**src/rtl/seqgen_pkg.sv**
```systemverilog
// Shared types and defaults for the serial sequence generator and the detector benches.
// The PAR state is only reachable when the generator is built with PARITY_BIT_EN defined.
package seqgen_pkg;

  typedef enum logic [2:0] {
    IDLE  = 3'd0,
    SHIFT = 3'd1,
    PAR   = 3'd2,
    GAP   = 3'd3,
    DONE  = 3'd4
  } state_e;

  localparam int DEF_WIDTH      = 8;
  localparam int DEF_GAP_CYCLES = 2;
  localparam int DEF_REP_W      = 4;

endpackage

```
**src/rtl/seqgen_shift_reg.sv**
```systemverilog
// WIDTH-bit parallel-load, shift-left register with MSB tap and async active-low clear.
module seqgen_shift_reg
  import seqgen_pkg::*;
#(
  parameter int WIDTH = DEF_WIDTH
) (
  input  logic             clk,
  input  logic             rst,
  input  logic             load_en,
  input  logic [WIDTH-1:0] load_val,
  input  logic             shift_en,
  output logic             msb
);

  logic [WIDTH-1:0] shreg_q;
  logic [WIDTH-1:0] shreg_d;

  // Load wins over shift so a pattern reload on the last bit takes effect.
  always_comb begin
    shreg_d = shreg_q;
    if (load_en) begin
      shreg_d = load_val;
    end else if (shift_en) begin
      shreg_d = {shreg_q[WIDTH-2:0], 1'b0};
    end
  end

  always_ff @(posedge clk or negedge rst) begin
    if (!rst) begin
      shreg_q <= '0;
    end else begin
      shreg_q <= shreg_d;
    end
  end

  assign msb = shreg_q[WIDTH-1];

endmodule

```
**src/rtl/moore_sequence_generator.sv**
```systemverilog
// Moore FSM shifting a loaded pattern out MSB-first, repeated with idle gaps.
// Optional even-parity bit after each pattern copy: define PARITY_BIT_EN.
module moore_sequence_generator
  import seqgen_pkg::*;
#(
  parameter int WIDTH      = DEF_WIDTH,
  parameter int GAP_CYCLES = DEF_GAP_CYCLES,
  parameter int REP_W      = DEF_REP_W
) (
  input  logic             clk,
  input  logic             rst,
  input  logic [WIDTH-1:0] data_in,
  input  logic [REP_W-1:0] rep_in,
  input  logic             load_valid,
  output logic             load_ready,
  output logic             serial_out,
  output logic             frame_active,
  output logic             done
);

  // Handshake: a frame is accepted on a rising clk edge where load_valid and
  // load_ready are both high; load_ready is high only in IDLE, so requests
  // made during a frame are simply dropped, never queued.

  localparam int BW = $clog2(WIDTH);
  localparam int GW = (GAP_CYCLES > 0) ? $clog2(GAP_CYCLES + 1) : 1;
  localparam logic [BW-1:0] BIT_LAST = BW'(WIDTH - 1);
  localparam logic [GW-1:0] GAP_LAST = (GAP_CYCLES > 0) ? GW'(GAP_CYCLES - 1) : '0;

  state_e           state_q, state_d;
  logic [WIDTH-1:0] hold_q, hold_d;
  logic [REP_W-1:0] rep_q, rep_d;
  logic [BW-1:0]    bitcnt_q, bitcnt_d;
  logic [GW-1:0]    gapcnt_q, gapcnt_d;

  logic             sh_load;
  logic             sh_shift;
  logic [WIDTH-1:0] sh_load_val;
  logic             sh_msb;
  logic             pattern_end;

  seqgen_shift_reg #(.WIDTH(WIDTH)) u_shreg (
    .clk      (clk),
    .rst      (rst),
    .load_en  (sh_load),
    .load_val (sh_load_val),
    .shift_en (sh_shift),
    .msb      (sh_msb)
  );

  always_comb begin
    state_d     = state_q;
    hold_d      = hold_q;
    rep_d       = rep_q;
    bitcnt_d    = bitcnt_q;
    gapcnt_d    = gapcnt_q;
    sh_load     = 1'b0;
    sh_shift    = 1'b0;
    sh_load_val = hold_q;
    pattern_end = 1'b0;
    case (state_q)
      IDLE: begin
        if (load_valid) begin
          hold_d      = data_in;
          rep_d       = rep_in;
          bitcnt_d    = '0;
          sh_load     = 1'b1;
          sh_load_val = data_in;
          state_d     = SHIFT;
        end
      end
      SHIFT: begin
        sh_shift = 1'b1;
        if (bitcnt_q == BIT_LAST) begin
`ifdef PARITY_BIT_EN
          state_d = PAR;
`else
          pattern_end = 1'b1;
`endif
        end else begin
          bitcnt_d = bitcnt_q + 1'b1;
        end
      end
`ifdef PARITY_BIT_EN
      PAR: pattern_end = 1'b1;
`endif
      GAP: begin
        if (gapcnt_q == GAP_LAST) begin
          gapcnt_d = '0;
          state_d  = SHIFT;
        end else begin
          gapcnt_d = gapcnt_q + 1'b1;
        end
      end
      DONE:    state_d = IDLE;
      default: state_d = IDLE;
    endcase

    // Shared end-of-copy handling: either reload the held pattern for the
    // next repetition or finish the frame.
    if (pattern_end) begin
      if (rep_q != '0) begin
        rep_d       = rep_q - 1'b1;
        bitcnt_d    = '0;
        sh_load     = 1'b1;
        sh_load_val = hold_q;
        state_d     = (GAP_CYCLES == 0) ? SHIFT : GAP;
      end else begin
        state_d = DONE;
      end
    end
  end

  always_ff @(posedge clk or negedge rst) begin
    if (!rst) begin
      state_q  <= IDLE;
      hold_q   <= '0;
      rep_q    <= '0;
      bitcnt_q <= '0;
      gapcnt_q <= '0;
    end else begin
      state_q  <= state_d;
      hold_q   <= hold_d;
      rep_q    <= rep_d;
      bitcnt_q <= bitcnt_d;
      gapcnt_q <= gapcnt_d;
    end
  end

  // Outputs depend only on registered state and the shift register.
  always_comb begin
    serial_out   = 1'b0;
    frame_active = 1'b0;
    done         = 1'b0;
    load_ready   = 1'b0;
    case (state_q)
      IDLE: load_ready = 1'b1;
      SHIFT: begin
        serial_out   = sh_msb;
        frame_active = 1'b1;
      end
`ifdef PARITY_BIT_EN
      PAR: begin
        serial_out   = ^hold_q;
        frame_active = 1'b1;
      end
`endif
      DONE:    done = 1'b1;
      default: ;
    endcase
  end

endmodule

```
**config.mk**
```make
export PLATFORM = ihp-sg13g2
export DESIGN_NAME = moore_sequence_generator
export DESIGN_NICKNAME = d
export VERILOG_FILES = /design/src/rtl/seqgen_pkg.sv /design/src/rtl/seqgen_shift_reg.sv /design/src/rtl/moore_sequence_generator.sv
export SDC_FILE = /design/constraint.sdc
export NUM_CORES = 1
export LEC_CHECK = 0
export ABC_AREA = 1
export BUFFER_PORTS_ARGS = -buffer_cell sg13g2_buf_2
export CORE_MARGIN = 25
export CORE_UTILIZATION = 35
export DETAILED_ROUTE_END_ITERATION = 10
export PLACE_DENSITY_LB_ADDON = 0.15
export SYNTH_ARGS = -nofsm -noshare
export SYNTH_HDL_FRONTEND = slang
export SYNTH_HIERARCHICAL = 1
export SYNTH_SLANG_ARGS = --single-unit
```
**constraint.sdc**
```tcl
create_clock -name clk -period 1.4 [get_ports clk]
set_clock_uncertainty 0.2 [all_clocks]
set_input_delay 0.21 -clock clk [delete_from_list [all_inputs] [get_ports clk]]
set_output_delay 0.21 -clock clk [all_outputs]
set_load 0.05 [all_outputs]
```
==> results.yml, run 1 <==
status:
  status: "completed"
power_and_ir_drop:
  p_leak_nw: 265
  power_frac_clock: 0.112
  ir_worst_vdd_mv: 12.1
  p_int_mw: 2.12
  pwr-share-seq: 0.572
  netSwitchingFraction: 0.278
  p_per_area_nw_per_um2: 999
  total_power_mw: 2.94
  p_comb_frac: 0.316
  p_switching_mw: 0.818
grt:
  grt_max_degree: 9
  antenna_found_initial: 0
  gr-total-overflow: 0
  grt_usage: 0.0350
  grt_pass1_vias: 1197
  grt_pass1_wl_um: 7010
routing:
  routed_wl_um: 4480
  drtPass1Iterations: 4
  dr_wl_metal4_um: 68
  vias_per_cell: 5.59
  dr_wl_metal3_um: 2080
  drt-wirelength-per-cell_um: 22.2
  drtIter0Drc: 44
  ant_nets: 0
  metal2_length_um: 2340
  vias: 1130
  drc: 0
floorplan:
  die_w_um: 135
  die_y_um: 135
  core_area_um2: 7030
  rows: 22
  design.die.area_um2: 18300
  nWellTaps: 0
  initial_core_util: 0.362
  ioPinCount: 19
timing:
  rsz0062_at_grt: "no"
  holdWs_ps: 22.0
  fin_crit_ps: 1330
  finalSetupTns_ps: 0
  relSlewSlack: 0.907
  drv_fanout: 0
  finalCritPeriodShare: 0.947
  finalHoldViolCount: 0
  fmax_mhz: 754
  setup_violations: 0
  worst_pin_slew_ps: 234
  setup_ws_ps: 74.2
  drv_slew: 0
synthesis:
  synth.area.top_cells: "dfrbpq_1, nand3_1, nand2_1"
  synth_area_um2: 2540
  syn_nets: 171
  ys_seq_elements: 28
  yosysWarnings: 4
  synth_top_area_share: 0.539
  synthCells: 156
  yosysSeqAreaShare: 0.539
  synthDistinctLibCells: 20
  netlist.top_cell.by_area: "dfrbpq_1"
  syn_avg_cell_area_um2: 16.3
layout:
  design_area_um2: 2940
  final_cell_count_no_fill: 202
  finalNetCount: 216
  drive_above_1_share: 0.223
  syn2layout_area_growth_pct: 15.8
  antenna_cells: 0
  fillers: 461
  fin_util: 0.419
clock_tree:
  cts_tree: "done"
  clk_pin_slew_worst_paths_ps: 50
  cts_root_buffer: "buf_4"
  cts_made_buffers: 5
  htreeDepth: 2
  clock_latency_ps: 200
  max-clock-path-buffers: 2
  cts_sinks: 28
setup_path:
  path_cells: "inv_4 -> nor3_2 -> buf_2 -> buf_4"
  crit_path_start_kind: "register"
  crit_arrival_ps: 920
  crit_slowest_cell: "dfrbpq_2"
  crit_type: "reg2out"
  cp_data_required_time_ps: 990
  crit_path_end_kind: "primary output"
  cp_max_fo: 5
  max_stage_delay_ps: 230
place:
  gp_congestion: 0.475
  io_buffer_count: 18
  placed_area_um2: 2760
  place_ws_ps: 47.0
  dp.cells: 185
  dp_hpwl_um: 3410
run:
  cap_violations: 0
min_path:
  hold_class: "in2reg"
==> path summary, 6_finish.rpt <==
path                                    startpoint                      end  slack, ps  cells past startpoint
max in group asynchronous                      rst       rep_q[3]$_DFF_PN0_        640                      2
max reg2reg                 state_q[0]$_DFFE_PN0P_       rep_q[1]$_DFF_PN0_        100                      8
max                         state_q[0]$_DFFE_PN0P_             frame_active         70                      4
min                                     data_in[5]      hold_q[5]$_DFF_PN0_         20                      2
min reg2reg                gapcnt_q[1]$_DFFE_PN0P_  gapcnt_q[1]$_DFFE_PN0P_         70                      2
min in group asynchronous                      rst  gapcnt_q[0]$_DFFE_PN0P_         60                      1
==> what timing repair did <==
action / in CTS / in global routing
pin swaps: 1 / 2
hold buffers: 1 / 0
gates resized for setup: 0 / 5
setup buffers: 2 / 6
endpoints found under the setup margin: 2 / 13
endpoints found under the hold margin: 1 / 0
==> metal layers <==
layer	part of all wire	GRT usage
Metal5	0	0
Metal2	0.52	0.0794
Metal4	0.015	0
Metal3	0.46	0.0622
==> power by group through the flow <==
stage | Sequential (mW) | Clock, mW | Combinational, mW
floorplan | 1.66 | 0 | 0.670
detailed placement | 1.70 | 0 | 0.854
global route | 1.70 | 0.372 | 1.04
CTS | 1.68 | 0.341 | 0.873
finish | 1.68 | 0.330 | 0.929
global placement | 1.69 | 0 | 0.840
==> flip-flops by register name (all words and copies together), names as in the netlist <==
register         cells
u_shreg/shreg_q      8
state_q              3
rep_q                4
bitcnt_q             3
gapcnt_q             2
hold_q               8
==> synthesized netlist by cell type <==
cell type / instances
dfrbpq_1: 28
nand2b_1: 2
nor3_1: 3
nand4_1: 1
inv_2: 2
inv_4: 2
buf_8: 2
nor2_2: 4
nor2_1: 3
nand2_1: 33
o21ai_1: 7
nor2b_1: 5
a21oi_1: 3
mux2_1: 8
nand3_1: 28
xnor2_1: 1
nor3_2: 2
inv_1: 18
nand2_2: 3
buf_4: 1
==> layout make-up <==
type / count / area [um^2] / share of cell area
flip-flops and latches: 28 / 1370 / 0.466
multi-input cells: 103 / 980 / 0.333
repair buffers: 41 / 361 / 0.123
inverters: 22 / 136 / 0.0462
clock buffers: 8 / 94.3 / 0.0320
==> worst max-delay path: cells and delay by family (launching register included) <==
family / cells / cell delay, ps
flops: 1 / 230
buf+inv: 3 / 320
simple gates: 1 / 170
==> placed cells by master (no fill, tap or decap), drive strengths merged <==
master,count
buf,48
nand2,36
nand3,28
dfrbpq,28
inv,22
mux2,8
o21ai,7
nor2,7
nor2b,5
nor3,5
a21oi,3
nand2b,2
nand4,1
xnor2,1
dlygate4sd3,1
==> cell families after synthesis <==
| group | synth area share |
|---|---|
| AND/OR/NAND/NOR | 0.285 |
| flip-flops | 0.539 |
| buffers and inverters | 0.0770 |
| AO/OA/AOI/OAI | 0.0357 |
| multiplexers | 0.0571 |
| XOR/XNOR | 0.00571 |
No activity file was read; power rests on OpenSTA's default activity.
==> run 2: changes to the inputs <==
--- a/config.mk
+++ b/config.mk
@@ -10,7 +10,6 @@
 export CORE_MARGIN = 25
 export CORE_UTILIZATION = 35
 export DETAILED_ROUTE_END_ITERATION = 10
-export PLACE_DENSITY_LB_ADDON = 0.15
 export SYNTH_ARGS = -nofsm -noshare
 export SYNTH_HDL_FRONTEND = slang
 export SYNTH_HIERARCHICAL = 1
==> results.yml, run 2 (synthesis gave the netlist of run 1 again) <==
grt:
  gr-total-overflow: 0
  use_metal2: 0.0853
  grt.busiest_layer: "Metal2"
  grt_pass1_vias: 1169
  grt_usage: 0.0337
  grt_pass1_wl_um: 6880
  grt_max_degree: 9
  use_metal3: 0.0531
  grt_use_metal4: 0
  antenna_found_initial: 0
power_and_ir_drop:
  ir_worst_vdd_mv: 16.4
  p_leak_nw: 267
  p_per_area_nw_per_um2: 1010
  pwr-share-seq: 0.571
  p_switching_mw: 0.811
  p_comb_frac: 0.318
  total_power_mw: 2.95
  p_int_mw: 2.14
  power_frac_clock: 0.111
  netSwitchingFraction: 0.275
timing:
  fmax_mhz: 746
  rsz0062_at_grt: "yes"
  setup_ws_ps: 59.9
  worst_pin_slew_ps: 170
  drv_fanout: 0
  fin_crit_ps: 1340
  finalSetupTns_ps: 0
  finalHoldViolCount: 0
  drv_slew: 0
  finalCritPeriodShare: 0.957
  holdWs_ps: 11.1
  setup_violations: 0
  relSlewSlack: 0.932
setup_path:
  max_stage_delay_ps: 240
  r2r-start: "rep_q[0]$_DFF_PN0_"
  r2r_cells: 7
  cp_data_required_time_ps: 990
  crit_path_end_kind: "primary output"
  path_cells: "inv_4 -> nor3_2 -> buf_2 -> buf_8 -> buf_4"
  rr_endpoint: "u_shreg/shreg_q[4]$_DFFE_PN0P_"
  crit_arrival_ps: 930
  cp_max_fo: 8
  r2r_slack_ps: 100
  crit_slowest_cell: "dfrbpq_2"
  crit_path_start_kind: "register"
  crit_type: "reg2out"
layout:
  fin_util: 0.416
  register_area_um2: 1380
  fillers: 458
  finalNetCount: 209
  mostFrequentLayoutCell: "nand2_1"
  multiInputGateArea_um2: 983
  final_cell_mix: "nand2_1, nand3_1, dfrbpq_1, buf_2, inv_1"
  antenna_cells: 0
  reg_top3: "hold_q: 8 flops, u_shreg/shreg_q: 8 flops, rep_q: 4 flops"
  drive_above_1_share: 0.246
  syn2layout_area_growth_pct: 14.8
floorplan:
  ioPinCount: 19
  die_y_um: 135
  rows: 22
  die_w_um: 135
  core_area_um2: 7030
  initial_core_util: 0.362
  nWellTaps: 0
  design.die.area_um2: 18300
routing:
  drtIter0Drc: 55
  ant_nets: 0
  vias: 1108
  drc: 0
  drtPass1Iterations: 4
  vias_per_cell: 5.68
  drt-wirelength-per-cell_um: 21.6
  routed_wl_um: 4200
clock_tree:
  clk_pin_slew_worst_paths_ps: 50
  cts_sinks: 28
  cts_root_buffer: "buf_4"
  cts_tree: "done"
  clock_latency_ps: 200
  cts_made_buffers: 5
  max-clock-path-buffers: 2
  htreeDepth: 2
min_path:
  hold_class: "in2reg"
  min_from: "rep_in[3]"
  holdPathEnd: "rep_q[3]$_DFF_PN0_"
  hold_depth: 3
run:
  cap_violations: 0
place:
  gp_congestion: 0.471
  place_ws_ps: 22.1
  dp_hpwl_um: 3200
  io_buffer_count: 18
status:
  status: "completed"
==> run 2: cell types whose count changed in the layout (fill, tap and decap cells not counted), sizes merged <==
cell,previous run,this run
buf,48,42
dlygate4sd3,1,0
==> run 2: how the worst max path moves through the flow <==
stage,end,from,cells after the start
final,frame_active,state_q[0]$_DFFE_PN0P_,5
after global routing,u_shreg/shreg_q[3]$_DFFE_PN0P_,rep_q[0]$_DFF_PN0_,7
after CTS,frame_active,state_q[1]$_DFFE_PN0P_,3
after detailed placement,u_shreg/shreg_q[6]$_DFFE_PN0P_,state_q[1]$_DFFE_PN0P_,7
after global placement,u_shreg/shreg_q[2]$_DFFE_PN0P_,state_q[1]$_DFFE_PN0P_,7
after floorplan,rep_q[2]$_DFF_PN0_,state_q[0]$_DFFE_PN0P_,7
==> run 2: repair_timing <==
action,CTS,global route
gates resized for setup,0,7
pin swaps,1,2
setup buffers,2,2
cloned,0,0
hold buffers,0,0
setup endpoints to repair,2,10
==> run 2: worst max-delay path: cells and delay by family, from the launching register on <==
family,cells,cell delay (ps)
buffers and inverters,4,380
flip-flops,1,240
AND/OR/NAND/NOR,1,130
==> run 2: layout make-up <==
cell class | count | share of cell area
clock buffer | 8 | 0.0323
timing repair buffer | 34 | 0.114
sequential | 28 | 0.471
inverter | 22 | 0.0466
multi-input combinational | 103 | 0.337
==> run 2: power by group through the flow <==
stage          logic [mW]  clock network [mW]  registers (mW)
2_1_floorplan       0.670                   0            1.66
3_3_place_gp        0.826                   0            1.70
3_5_place_dp        0.834                   0            1.70
4_1_cts             0.854               0.332            1.68
5_1_grt              1.04               0.360            1.71
6_report            0.938               0.327            1.68
==> run 2: per-stage QoR <==
step | cell area (um^2) | instances
2_1_floorplan | 2550 | 156
3_3_place_gp | 2750 | 183
3_5_place_dp | 2750 | 183
5_1_grt | 2920 | 195
6_report | 2920 | 195
4_1_cts | 2860 | 193
==> run 2: layer usage <==
metal	vias to the layer above	wire [um]	share of wire
Metal1	605	-	-
Metal2	486	2300	0.55
Metal3	17	1840	0.44
Metal4	0	66	0.016
Metal5	-	0	0
==> run 3: changes to the inputs <==
--- a/config.mk
+++ b/config.mk
@@ -10,6 +10,7 @@
 export CORE_MARGIN = 25
 export CORE_UTILIZATION = 35
 export DETAILED_ROUTE_END_ITERATION = 10
+export PLACE_DENSITY = 0.52
 export SYNTH_ARGS = -nofsm -noshare
 export SYNTH_HDL_FRONTEND = slang
 export SYNTH_HIERARCHICAL = 1
==> results.yml, run 3 (synthesis gave the netlist of run 1 again) <==
grt:
  grt_usage: 0.0354
  grt_pass1_vias: 1215
  antenna_found_initial: 0
  grt_pass1_wl_um: 7180
  grt_max_degree: 9
  gr-total-overflow: 0
routing:
  drtIter0Drc: 66
  drt-wirelength-per-cell_um: 22.1
  drtPass1Iterations: 4
  ant_nets: 0
  drc: 0
  vias_per_cell: 5.65
  routed_wl_um: 4380
  vias: 1119
clock_tree:
  htreeDepth: 2
  cts_root_buffer: "buf_4"
  cts_tree: "done"
  clk_pin_slew_worst_paths_ps: 50
  cts_made_buffers: 5
  cts_sinks: 28
  cts_hold_buf: 0
  max-clock-path-buffers: 2
  clock_latency_ps: 190
setup_path:
  crit_slowest_cell: "dfrbpq_2"
  cp_max_fo: 7
  r2r_cells: 7
  crit_path_end_kind: "primary output"
  critical-path-top-delay-family: "buffers and inverters"
  cp_data_required_time_ps: 990
  rr_endpoint: "state_q[0]$_DFFE_PN0P_"
  path_buf_inv: 4
  crit_path_start_kind: "register"
  path_cells: "inv_4 -> nor3_2 -> buf_8 -> inv_2 -> nor2b_2 -> buf_4"
  crit_type: "reg2out"
  max_stage_delay_ps: 240
  r2r-start: "state_q[0]$_DFFE_PN0P_"
  crit_arrival_ps: 930
  r2r_slack_ps: 110
floorplan:
  core_area_um2: 7030
  die_y_um: 135
  ioPinCount: 19
  rows: 22
  initial_core_util: 0.362
  design.die.area_um2: 18300
  die_w_um: 135
  nWellTaps: 0
layout:
  drive_above_1_share: 0.227
  final_cell_count_no_fill: 198
  reg_top3: "hold_q: 8 flops, u_shreg/shreg_q: 8 flops, rep_q: 4 flops"
  syn2layout_area_growth_pct: 14.7
  fin_util: 0.415
  final_cell_mix: "nand2_1, nand3_1, dfrbpq_1, buf_2, buf_1"
  finalNetCount: 212
  mostFrequentLayoutCell: "nand2_1"
  antenna_cells: 0
power_and_ir_drop:
  p_leak_nw: 268
  ir_worst_vdd_mv: 7.63
  total_power_mw: 2.92
  p_per_area_nw_per_um2: 1000
timing:
  finalCritPeriodShare: 0.955
  setup_violations: 0
  relSlewSlack: 0.877
  finalSetupTns_ps: 0
  fmax_mhz: 748
  worst_pin_slew_ps: 309
  finalHoldViolCount: 0
  drv_fanout: 0
  fin_crit_ps: 1340
  drv_slew: 0
place:
  dp_hpwl_um: 3440
  dp.cells: 186
  io_buffer_count: 18
  gp_congestion: 0.491
run:
  cap_violations: 0
min_path:
  hold_class: "in2reg"
  min_from: "rep_in[3]"
  hold_depth: 3
  holdPathEnd: "rep_q[3]$_DFF_PN0_"
status:
  status: "completed"
==> run 3: how the worst max path moves through the flow <==
| stage | startpoint | endpoint | slack (ps) | depth (start not counted) |
|---|---|---|---|---|
| detailed placement | state_q[1]$_DFFE_PN0P_ | u_shreg/shreg_q[7]$_DFFE_PN0P_ | 70 | 7 |
| finish | state_q[0]$_DFFE_PN0P_ | serial_out | 60 | 6 |
| global route | state_q[0]$_DFFE_PN0P_ | serial_out | -2 | 6 |
| floorplan | state_q[0]$_DFFE_PN0P_ | rep_q[2]$_DFF_PN0_ | -70 | 7 |
| global placement | state_q[1]$_DFFE_PN0P_ | u_shreg/shreg_q[1]$_DFFE_PN0P_ | 80 | 7 |
| CTS | state_q[0]$_DFFE_PN0P_ | serial_out | 4 | 6 |
==> run 3: power breakdown <==
group	switching, mW	internal (mW)	total, mW
Clock	0.168	0.156	0.324
Sequential	0.118	1.56	1.68
Combinational	0.524	0.391	0.915
==> run 3: cell type report <==
cell class                      instances  area [um^2]
Clock buffer                            8         94.3
Inverter                               22          136
Timing Repair Buffer                   37          328
Multi-Input combinational cell        103          983
Fill cell                             454         4110
Sequential cell                        28         1380
==> run 3: worst register-to-register path: stages (launching register included) <==
cell and delay, ps:
dfrbpq_2 240, inv_4 40, nor3_2 110, nand3_1 310
buf_1 160, nand2_1 50, nand2_1 60, nand2_1 30
==> run 3: routing by layer <==
layer / routed length, um / share of wire / up-vias / GRT usage
Metal5: 0 / 0 / - / 0
Metal4: 11 / 0.0025 / 0 / 0
Metal3: 2010 / 0.46 / 6 / 0.0575
Metal2: 2360 / 0.54 / 501 / 0.0877
Metal1: - / - / 612 / -
==> run 3: through the flow <==
stage | cell area, um^2 | setup slack [ps] | hold slack, ps
3_5_place_dp | 2770 | 65.5 | 66.7
4_1_cts | 2870 | 3.96 | 15.1
5_1_grt | 2920 | -1.65 | 13.0
3_3_place_gp | 2770 | 78.3 | 61.0
6_report | 2920 | 62.9 | 19.8
2_1_floorplan | 2550 | -65.3 | 47.2
==> run 3: timing repair <==
item | 4_1_cts | 5_1_grt
gates cloned | 0 | 0
resized for setup | 2 | 5
pin swaps | 0 | 3
setup buffers | 0 | 4
endpoints found under the setup margin | 1 | 10
